<file path="config.mk">
export PLATFORM = ihp-sg13g2
export DESIGN_NAME = exe_unit_w2
export DESIGN_NICKNAME = d
export VERILOG_FILES = /design/src/rtl/exe_unit_w2.sv
export SDC_FILE = /design/constraint.sdc
export NUM_CORES = 1
export LEC_CHECK = 0
export ABC_CLOCK_PERIOD_IN_PS = 3400
export BUFFER_PORTS_ARGS = -buffer_cell sg13g2_buf_1
export CORE_ASPECT_RATIO = 1.2
export CORE_MARGIN = 20
export CORE_UTILIZATION = 60
export CTS_BUF_LIST = sg13g2_buf_8
export DETAILED_ROUTE_END_ITERATION = 7
export PLACE_DENSITY = 0.83
export SLEW_MARGIN = 20
export SYNTH_ARGS = -nofsm -noshare
export SYNTH_HDL_FRONTEND = slang
export SYNTH_SLANG_ARGS = --single-unit
</file>
<file path="constraint.sdc">
create_clock -name i_clk -period 3.4 [get_ports i_clk]
set_clock_uncertainty 0.15 [all_clocks]
set_input_delay 0.51 -clock i_clk [delete_from_list [all_inputs] [get_ports i_clk]]
set_output_delay 0.51 -clock i_clk [all_outputs]
set_load 0.02 [all_outputs]
</file>
<file path="src/rtl/exe_unit_w2.sv">
// exe_unit_w2: handshaked execution unit with registered result/status.
// Single-cycle ALU ops plus iterative signed multiply and divide on operand magnitudes.
module exe_unit_w2 #(
  parameter int m = 8,
  parameter int n = 3
) (
  input  logic         i_clk,
  input  logic         i_rsn,
  input  logic         i_valid,
  output logic         o_ready,
  input  logic [n-1:0] i_oper,
  input  logic [m-1:0] i_argA,
  input  logic [m-1:0] i_argB,
  output logic         o_valid,
  output logic [m-1:0] o_result,
  output logic [1:0]   o_status
);

  localparam int CW = $clog2(m + 1);
  localparam int SW = $clog2(m);
  localparam logic [CW-1:0] LAST_ITER = CW'(m);
  localparam logic [m-1:0]  M_LIMIT   = m'(m);

  // EXEC is the single evaluation cycle of the one-cycle ops
  typedef enum logic [1:0] {IDLE, EXEC, BUSY, DONE} state_t;

  state_t state_reg, state_next;

  logic [CW-1:0]  cnt_reg;
  logic [n-1:0]   op_reg;
  logic [m-1:0]   a_reg, b_reg;
  logic           neg_reg;
  logic [2*m-1:0] acc_reg, mcand_reg;
  logic [m-1:0]   work_reg, dvsr_reg, rem_reg;

  logic           accept, is_multi_in, iter_done, load_result;
  logic           op_hi_in, op_hi_reg;
  logic [m:0]     rem_shift;
  logic [m-1:0]   rem_sub;
  logic           div_fits;
  logic [2*m-1:0] prod;
  logic [m-1:0]   hi_diff;
  logic [m-1:0]   sum, diff, shl_res, shl_back, quot;
  logic [SW-1:0]  sh_amt;
  logic           shl_bad;
  logic [m-1:0]   fin_res;
  logic           fin_err, fin_ovf;
  logic [1:0]     fin_status;

  function automatic logic [m-1:0] mag(input logic [m-1:0] x);
    return x[m-1] ? -x : x;
  endfunction

  // Opcode bits above the defined range make the operation invalid
  if (n > 3) begin : g_wide_op
    assign op_hi_in  = |i_oper[n-1:3];
    assign op_hi_reg = |op_reg[n-1:3];
  end else begin : g_narrow_op
    assign op_hi_in  = 1'b0;
    assign op_hi_reg = 1'b0;
  end

  assign accept      = (state_reg == IDLE) && i_valid;
  assign is_multi_in = !op_hi_in && (i_oper[2:1] == 2'b11);
  assign iter_done   = (cnt_reg == LAST_ITER);
  assign load_result = (state_reg == EXEC) || ((state_reg == BUSY) && iter_done);

  assign o_ready = (state_reg == IDLE);
  assign o_valid = (state_reg == DONE);

  always_ff @(posedge i_clk or negedge i_rsn) begin
    if (!i_rsn) begin
      state_reg <= IDLE;
    end else begin
      state_reg <= state_next;
    end
  end

  always_comb begin
    state_next = state_reg;
    case (state_reg)
      IDLE:    if (i_valid) state_next = is_multi_in ? BUSY : EXEC;
      EXEC:    state_next = DONE;
      BUSY:    if (iter_done) state_next = DONE;
      DONE:    state_next = IDLE;
      default: state_next = IDLE;
    endcase
  end

  // One restoring-division step: shift in the next dividend bit, subtract if it fits
  assign rem_shift = {rem_reg, work_reg[m-1]};
  assign div_fits  = (rem_shift >= {1'b0, dvsr_reg});
  assign rem_sub   = rem_shift[m-1:0] - dvsr_reg;

  always_ff @(posedge i_clk or negedge i_rsn) begin
    if (!i_rsn) begin
      cnt_reg   <= '0;
      op_reg    <= '0;
      a_reg     <= '0;
      b_reg     <= '0;
      neg_reg   <= 1'b0;
      acc_reg   <= '0;
      mcand_reg <= '0;
      work_reg  <= '0;
      dvsr_reg  <= '0;
      rem_reg   <= '0;
      o_result  <= '0;
      o_status  <= 2'b00;
    end else begin
      if (accept) begin
        op_reg    <= i_oper;
        a_reg     <= i_argA;
        b_reg     <= i_argB;
        neg_reg   <= i_argA[m-1] ^ i_argB[m-1];
        cnt_reg   <= '0;
        acc_reg   <= '0;
        rem_reg   <= '0;
        mcand_reg <= {{m{1'b0}}, mag(i_argA)};
        dvsr_reg  <= mag(i_argB);
        // multiplier for mul, dividend for div
        work_reg  <= i_oper[0] ? mag(i_argA) : mag(i_argB);
      end else if ((state_reg == BUSY) && !iter_done) begin
        cnt_reg <= cnt_reg + CW'(1);
        if (!op_reg[0]) begin
          if (work_reg[0]) acc_reg <= acc_reg + mcand_reg;
          mcand_reg <= mcand_reg << 1;
          work_reg  <= work_reg >> 1;
        end else begin
          rem_reg  <= div_fits ? rem_sub : rem_shift[m-1:0];
          work_reg <= {work_reg[m-2:0], div_fits};
        end
      end
      if (load_result) begin
        o_result <= fin_res;
        o_status <= fin_status;
      end
    end
  end

  assign prod = neg_reg ? -acc_reg : acc_reg;

  // Product fits in m signed bits only if its upper half replicates bit m-1
  for (genvar gi = m; gi < 2 * m; gi++) begin : g_prod_ovf
    assign hi_diff[gi-m] = prod[gi] ^ prod[m-1];
  end

  assign sum      = a_reg + b_reg;
  assign diff     = a_reg - b_reg;
  assign sh_amt   = b_reg[SW-1:0];
  assign shl_res  = a_reg << sh_amt;
  assign shl_back = $signed(shl_res) >>> sh_amt;
  assign shl_bad  = b_reg[m-1] || (b_reg >= M_LIMIT);
  assign quot     = neg_reg ? -work_reg : work_reg;

  always_comb begin
    fin_res = '0;
    fin_err = 1'b0;
    fin_ovf = 1'b0;
    if (op_hi_reg) begin
      fin_err = 1'b1;
    end else begin
      case (op_reg[2:0])
        3'd0: begin
          fin_res = sum;
          fin_ovf = (a_reg[m-1] == b_reg[m-1]) && (sum[m-1] != a_reg[m-1]);
        end
        3'd1: begin
          fin_res = diff;
          fin_ovf = (a_reg[m-1] != b_reg[m-1]) && (diff[m-1] != a_reg[m-1]);
        end
        3'd2: fin_res = a_reg & b_reg;
        3'd3: fin_res = a_reg | b_reg;
        3'd4: fin_res = a_reg ^ b_reg;
        3'd5: begin
          if (shl_bad) begin
            fin_err = 1'b1;
          end else begin
            fin_res = shl_res;
            fin_ovf = (shl_back != a_reg);
          end
        end
        3'd6: begin
          fin_res = prod[m-1:0];
          fin_ovf = |hi_diff;
        end
        3'd7: begin
          if (b_reg == '0) begin
            fin_err = 1'b1;
          end else begin
            fin_res = quot;
            // only -2^(m-1) / -1 yields a positive magnitude with the MSB set
            fin_ovf = !neg_reg && work_reg[m-1];
          end
        end
        default: fin_err = 1'b1;
      endcase
    end
  end

  always_comb begin
    fin_status = 2'b00;
    if (fin_err)              fin_status = 2'b11;
    else if (fin_ovf)         fin_status = 2'b10;
    else if (fin_res == '0)   fin_status = 2'b01;
  end

endmodule

</file>
Word-level counts from Yosys, hierarchy flattened
Index checks and enable logic that the tools add are counted.
{"block": "totals", "ram_bits": 0, "wordCells": 117, "latchBits": 0, "input_bits": 22, "n_memories": 0, "reg_bits": 92, "out_inout_bits": 12, "romBits": 0}
{"block": "classes", "n_div": 0, "bitwise_logic": 12, "n_reduce_logical": 22, "muxes": 37, "eq_ne": 20, "n_shift": 2, "n_mul": 0, "add_sub_neg": 9, "magnitude_cmp": 2}
{"cell": "2-to-1 mux 16 bit", "n": 8}
{"cell": "2-to-1 mux 8 bit", "n": 13}
{"cell": "one-hot mux 8 bit (8 select lines)", "n": 1}
{"cell": "negator 8 bit", "n": 3}
{"cell": "adder 16 bit", "n": 1}
{"cell": "logical NOT 8 bit", "n": 2}
{"cell": "negator 16 bit", "n": 1}
{"cell": "subtractor 8 bit", "n": 2}
{"cell": "== test 3 bit (second input constant)", "n": 4}
{"cell": "2-to-1 mux 2 bit", "n": 5}
{"cell": "greater-or-equal comparator 9 x 8 -> 1 bit", "n": 1}
{"cell": "XOR 1 bit", "n": 9}
{"cell": "adder 8 bit", "n": 1}
{"cell": "bitwise AND 8 bit", "n": 1}
{"cell": "greater-or-equal comparator 8 x 4 -> 1 bit (second input constant)", "n": 1}
{"cell": "2-to-1 mux 4 bit", "n": 2}
{"cell": "inequality test 8 bit", "n": 1}
{"cell": "OR 8 bit", "n": 1}
{"cell": "one-hot mux 2 bit (4 select lines)", "n": 1}
{"cell": "OR reduction 8 bit", "n": 1}
{"cell": "<< shifter 8 x 3 -> 8 bit", "n": 1}
{"cell": ">>> shifter 8 x 3 -> 8 bit", "n": 1}
{"cell": "XOR 8 bit", "n": 1}
{"cell": "== test 2 bit (second input constant)", "n": 3}
{"cell": "20 further kinds", "n": 39}

Longest topological paths before layout
Gate-level depths: netlist of run 1.
{"block": "depth", "depth_word": 8, "ltp_mapped": 13, "ltp_nobuf": 10}

Least setup slack after synthesis of run 1
OpenSTA, ideal clock, no wires.
{"block": "synth_timing", "kind": "register -> register", "from": "reg acc_reg[0]", "to": "reg acc_reg[15]", "path_slack_ps": 1380, "stages_incl_launch_ff": 12, "required_time_ps": 3128, "arrival_ps": 1748, "period_less_slack_ps": 2020, "setup_ps": 122, "path_buffers": 1, "cell_sequence": "dfrbpq_1 -> buf_8 -> and2_2 -> a221oi_1 -> o21ai_1 -> a21oi_2 -> nor4_2 -> a221oi_1 -> o21ai_1 -> nand4_1 -> mux2_1 -> mux2_1"}
{"block": "synth_via", "elab_chain_cells": 5}
{"item": "start, declared", "line_no": "33", "source": "logic [2*m-1:0] acc_reg, mcand_reg;"}
{"item": "start signal, assigned", "line_no": "125", "source": "if (work_reg[0]) acc_reg <= acc_reg + mcand_reg;"}
{"item": "adder 16 bit", "line_no": "125"}
{"item": "2-to-1 mux 16 bit", "line_no": "125"}
{"item": "2-to-1 mux 16 bit", "line_no": "124", "source": "if (!op_reg[0]) begin"}
{"item": "2-to-1 mux 16 bit", "line_no": "122", "source": "end else if ((state_reg == BUSY) && !iter_done) begin"}
{"item": "2-to-1 mux 16 bit", "line_no": "110", "source": "if (accept) begin"}
Every way passes these cells. The select of a mux whose other input is x is not followed.
A chain may end at the register's enable or synchronous reset.

Final worst setup path of run 1
{"block": "layout_timing", "from": "reg b_reg[0]", "to": "reg o_status[0]"}
{"block": "layout_via", "elab_chain_cells": 8, "word_cells_on_any_way": 28, "classes_between": "add/sub (2); order compare (1); eq/ne (3); shift (2); mux (12); bitwise (3); reduce/logical (5)"}
{"item": "start, declared", "line_no": "31", "source": "logic [m-1:0] a_reg, b_reg;"}
{"item": "start signal, assigned", "line_no": "113", "source": "b_reg <= i_argB;"}
{"item": "greater-or-equal comparator 8 x 4 -> 1 bit", "line_no": "152", "source": "assign shl_bad = b_reg[m-1] || (b_reg >= M_LIMIT);"}
{"item": "logical OR 1 bit", "line_no": "152"}
{"item": "2-to-1 mux 8 bit", "line_no": "175", "source": "if (shl_bad) begin"}
{"item": "one-hot mux 8 bit (8 select lines)", "line_no": "162", "source": "case (op_reg[2:0])"}
{"item": "logical NOT 8 bit", "line_no": "204", "source": "else if (fin_res == '0) fin_status = 2'b01;"}
{"item": "2-to-1 mux 1 bit", "line_no": "204"}
{"item": "2-to-1 mux 2 bit", "line_no": "203", "source": "else if (fin_ovf) fin_status = 2'b10;"}
{"item": "2-to-1 mux 2 bit *", "line_no": "202", "source": "if (fin_err) fin_status = 2'b11;"}
{"item": "end signal, assigned", "line_no": "135", "source": "o_status <= fin_status;"}
{"item": "end, declared", "line_no": "16", "source": "output logic [1:0] o_status"}
Every way passes the cells marked *; elsewhere a longest branch is shown, timed or not.

==> run summary, run 1 <==
Synth warn: 1
Antenna Cells: 0
Core area: 21,300 µm²
MaxCap Viol Count: 0
Number of buffers created by CTS: 17
Commonest non-fill, non-tap cell in the layout: o21ai_1
CTS Hold Bufs: 0
Die area: 35,300 µm²
Critical Path, Cell by Cell: buf_1, buf_1, mux2_1, a221oi_1, or3_1, nand3_1, a21oi_1, nand2_1, a221oi_1, nand4_1, nor4_1, a21o_1
WL Metal3: 10,200 µm
Overall routing resource usage: 9.63%
Global-route wire length before repair: 40,200 µm
Most frequent cells in the layout: o21ai_1, nand2_1, buf_1
Type of origin of the critical path: register
Final Cycle Share: 71.2%
Crit. End Element: register
DR WL/cell: 24.7 µm
Post-CTS Setup Bufs: 0
Failing checks: max-fanout violations
Root Driver: buf_8
Area share of the leading cell type in the synthesized netlist: 34.0%
Io pins: 34
Post-synthesis cell count: 992
Total number of vias: 6,880
Reg area: 4460 µm²
Top layer reached by signal wires: Metal5
Clk slew on worst S/H paths: 0.03 ns
Synth Net Count: 1,014
Mean Syn Cell Area: 13.2 µm²
Least-Margin Pin Slew: 0.662 ns
Vias in the first global route: 6,378
Bufs on Longest Clock Path: 2
Slew margin rel.: 73.6%
Crit path largest cell delay: 0.31 ns
Global placer's final weighted congestion: 0.490
Status: finished, violations left
Final hold violations: 0
Post_cts resized: 0
Drt via density: 6.75
Max-fanout violation count: 1
Hpwl dp: 20,100 µm
CP Max Fanout: 8
Total routed wirelength: 25,200 µm
Hold Slack: 0.144 ns
Kind of critical path: reg2reg
Die Wd: 175 µm
# DRC: 0
Min Tclk post-route: 2.42 ns
Mapped Area: 13,100 µm²
Fmax achieved: 413 MHz
Clock sinks: 91
Max IR drop VDD: 0.0164 V
Port-buffer cells: 33
Worst skew pair latency: 0.23 ns
CP Launch Point: b_reg[0]
Detail Route Antenna Nets: 0
Tapcells: 0
Initial drt markers: 436
Layout area overhead: 2.10%
Post-layout power: 0.00601 W
H-tree lvl count: 4
WP data required: 3.36 ns
Fin nets: 1,039
Worst path slowest cell: a221oi_1
Worst r2r src: b_reg[0]
Worst hold start: dvsr_reg[3]
Hold Crit Class: reg2reg
Initial Utilization: 61.5%
Top FF cell, synth: dfrbpq_1
CTS tree: done
Pin count of the biggest net entering global routing: 17
Routed wl Metal4: 1860 µm
Pwr/cell area: 449 nW/µm²
Row count: 42
Slew Limit Fails: 0
Fillers: 1,126
Multi-input logic area: 7480 µm²
Chip Height: 202 µm
Share of cells above drive strength 1: 2.25%
Grt ovf: 0
Leak: 559 nW
Sequential area share after synthesis: 34.0%
Largest area contributor in the netlist: dfrbpq_1
RSZ-0062 raised after global routing: no
Router iterations before antenna repair: 5
Final setup vio count: 0
Initial antenna violation count: 0
Top cells by area, synth: dfrbpq_1, o21ai_1, nand2_1
Unique masters post-synth: 36
CP arrival: 2.38 ns
Yosys reg bits: 91
Wl on Metal2: 13,100 µm
Fin Setup TNS: 0 ns
-- layout make-up --
| class | count | share of cell area [%] |
|---|---|---|
| Clock inverter | 5 | 0.203 |
| Multi-Input combinational cell | 755 | 55.8 |
| Inverter | 43 | 1.75 |
| Timing Repair Buffer | 109 | 5.91 |
| Sequential cell | 91 | 33.3 |
| Clock buffer | 17 | 2.99 |
-- cell families after synthesis --
family / Yosys count / synth area share [%]
flops: 91 / 34.0
compound gates: 251 / 18.9
mux: 20 / 2.92
buf+inv: 146 / 8.98
xor+xnor: 77 / 8.52
simple gates: 407 / 26.6
-- layer usage --
layer   global-route usage (%)  vias up
Metal1                       -     3496
Metal4                   0.164        5
Metal5                       0        -
Metal3                    13.8      291
Metal2                    25.9     3088
-- synth_stat cells (2+ instances only) --
cell type,instances
nand3_1,33
mux2_1,19
dfrbpq_1,91
nor4_1,18
nor2_1,85
or4_1,3
nand3b_1,7
a21oi_1,71
inv_1,43
buf_8,3
or2_1,14
a22oi_1,13
and2_1,21
xnor2_1,51
buf_2,3
or3_1,10
o21ai_1,129
nor2b_1,24
nand2b_1,26
nand4_1,10
buf_16,2
or2_2,2
a221oi_1,24
buf_4,9
a21o_1,13
nand2_1,119
xor2_1,26
nor3_1,28
buf_1,86
and3_1,3
-- per-stage QoR --
step | instances | area (µm²) | util (%) | worst slack, ns
CTS | 1020 | 13400 | 62.7 | 1.02
global placement | 998 | 13000 | 60.7 | 1.10
global route | 1020 | 13400 | 62.7 | 0.803
finish | 1020 | 13400 | 62.7 | 0.980
detailed placement | 998 | 13000 | 60.7 | 1.04
floorplan | 992 | 13100 | - | 1.38
-- power by group --
group          internal (W)  total (W)  switching [W]
sequential          0.00210    0.00246       0.000362
combinational       0.00116    0.00290        0.00174
clock              0.000368   0.000640       0.000272
-- worst max-delay path: cells and delay by family (launching register included) --
kind	cells	cell delay [ns]
simple gates	5	0.65
mux	1	0.23
compound gates	4	0.67
buf+inv	2	0.36
flops	1	0.24
-- path summary, 6_finish.rpt --
| check | slack [ns] | endpoint | cells after the start |
|---|---|---|---|
| worst min-delay path | 0.14 | dvsr_reg[3] | 2 |
| max in group asynchronous | 1.93 | b_reg[4] | 4 |
| worst max-delay path | 0.98 | o_status[0] | 12 |
| min in group asynchronous | 0.43 | mcand_reg[13] | 1 |
| worst max register to register | 0.98 | o_status[0] | 12 |
| worst min register to register | 0.14 | dvsr_reg[3] | 2 |
No activity file was read; power rests on OpenSTA's default activity.
==> run 2, diff against run 1 <==
ABC_AREA = 1   (was unset)
ABC_CLOCK_PERIOD_IN_PS = 2490   (was 3400)
PLACE_DENSITY = 0.84   (was 0.83)
clock period = 2.49 ns   (was 3.4 ns; I/O delays follow)
==> run summary, run 2 <==
Post-synthesis cell count: 1,007
RSZ-0062 raised after global routing: no
Count leader, synth: nand2_1
Tapcells: 0
Final Cycle Share: 90.0%
Final hold violations: 0
Multi-input logic area: 6810 µm²
Pin count of the biggest net entering global routing: 17
Fin Setup TNS: 0 ns
Synth warn: 1
# DRC: 0
Bufs on Longest Clock Path: 2
Die Wd: 170 µm
Final setup vio count: 0
Global placer's final weighted congestion: 0.493
CTS tree: done
Post-CTS Setup Bufs: 0
Sequential area share after synthesis: 36.4%
Antenna Cells: 0
Largest area contributor in the netlist: dfrbpq_1
Number of buffers created by CTS: 17
Post_cts resized: 0
Kind of critical path: reg2reg
Router iterations before antenna repair: 5
Crit. End Element: register
Fin nets: 1,106
Share of cells above drive strength 1: 3.50%
Worst hold start: rem_reg[7]
WP data required: 2.46 ns
Hpwl dp: 20,700 µm
Synth Net Count: 1,029
Overall routing resource usage: 10.4%
Commonest non-fill, non-tap cell in the layout: nand2_1
Initial drt markers: 525
Pwr/cell area: 629 nW/µm²
Drt via density: 6.38
Failing checks: max-fanout violations
Port-buffer cells: 33
Final core utilization: 66.6%
Die area: 33,500 µm²
Row count: 40
Max-fanout violation count: 1
Clk slew on worst S/H paths: 0.03 ns
Hold depth: 2
Initial antenna violation count: 0
Min Tclk post-route: 2.24 ns
Fmax achieved: 446 MHz
Top FF cell, synth: dfrbpq_1
Grt ovf: 0
CP arrival: 2.21 ns
Max IR drop VDD: 0.00992 V
Io pins: 34
Detail Route Antenna Nets: 0
Reg2Reg Depth: 16
Top cells by area, synth: dfrbpq_1, nand2_1, o21ai_1
Hold Crit Class: reg2reg
Slew margin rel.: 78.7%
Total routed wirelength: 25,500 µm
WL Metal3: 10,500 µm
MaxCap Viol Count: 0
DR WL/cell: 23.4 µm
CP Max Fanout: 8
WHS Endpoint: rem_reg[7]
Reg area: 4460 µm²
Unique masters post-synth: 31
Fillers: 1,066
Synth cell count leaders: nand2_1, inv_1, o21ai_1
Mean Syn Cell Area: 12.2 µm²
Most frequent cells in the layout: nand2_1, inv_1, o21ai_1
Worst r2r src: b_reg[2]
Worst R2R End: o_status[0]
Layout area overhead: 6.85%
Global-route wire length before repair: 40,200 µm
Mapped Area: 12,300 µm²
Wl on Metal2: 13,000 µm
Core area: 19,700 µm²
Worst skew pair latency: 0.23 ns
Area share of the leading cell type in the synthesized netlist: 36.4%
Total number of vias: 6,930
Leak: 462 nW
Least-Margin Pin Slew: 0.534 ns
Root Driver: buf_8
Vias in the first global route: 6,527
Clock sinks: 91
Register-to-register setup slack: 0.25 ns
Status: finished, violations left
H-tree lvl count: 4
Initial Utilization: 62.3%
Routed wl Metal4: 1960 µm
CTS Hold Bufs: 0
Chip Height: 197 µm
Type of origin of the critical path: register
Yosys reg bits: 91
Slew Limit Fails: 0
==> run 2: cell count changes after synthesis, sizes merged, moves of 19 or more <==
cell   delta
a21oi    -22
nand2   +119
inv      +90
nor2     +22
o21ai    -28
buf      -71
nand3    +26
xor2     -19
==> run 2: metrics by stage <==
step	hold WS, ns	setup slack, ns	std cells	instance area, µm²	power, W
6_report	0.144	0.249	1087	13100	0.00824
5_1_grt	0.167	0.0517	1087	13100	0.00878
4_1_cts	0.147	0.285	1087	13100	0.00818
3_5_place_dp	0.137	0.299	1065	12700	0.00727
3_3_place_gp	0.132	0.359	1065	12700	0.00715
2_1_floorplan	0.121	0.642	1007	12300	0.00627
==> run 2: worst max-delay path by stage <==
stage                    start     endpoint  depth (start not counted)
floorplan           acc_reg[0]  o_status[1]                         17
CTS                   b_reg[0]  o_status[0]                         19
finish                b_reg[2]  o_status[0]                         16
detailed placement    b_reg[0]  o_status[0]                         19
global placement      b_reg[0]  o_status[0]                         19
global route          b_reg[0]  o_status[0]                         19
==> run 2: metal layers <==
metal   share of wire [%]  GRT usage, %  vias up
Metal3                 41          15.3      317
Metal1                  -             -     3479
Metal5              0.078             0        -
Metal2                 51          27.0     3126
Metal4                7.7         0.498        8
==> run 2: power breakdown <==
part	switching, W	internal (W)
logic	0.00249	0.00152
registers	0.000418	0.00292
clock network	0.000391	0.000503
total	0.00330	0.00494
==> run 2: layout make-up <==
cell class	count	share of cell area (%)
multi-input cells	751	52.0
flip-flops and latches	91	34.0
inverters	133	5.56
repair buffers	90	5.11
clock buffers	17	3.06
clock inverters	5	0.208
==> run 2: cell families after synthesis <==
| family | share of synthesized area (%) |
|---|---|
| DFF | 36.4 |
| xor gates and xnor gates | 6.28 |
| muxes | 1.48 |
| buffers and inverters | 8.04 |
| and+or+nand+nor | 33.2 |
| AOI/OAI and AO/OA | 14.6 |
==> run 2: critical path, stage by stage, from the launching register on <==
cell      delay [ns]
dfrbpq_1        0.25
nor2_2          0.14
nand2_1         0.12
inv_1           0.11
and2_1          0.14
nor2b_2         0.06
inv_1           0.11
nor2_1          0.06
nor4_1          0.22
nand3_1         0.18
nor4_1          0.19
nand2_1         0.08
nor2_1          0.07
nand2b_1        0.06
nor2_1          0.07
nand3_1         0.09
nand2_1         0.04
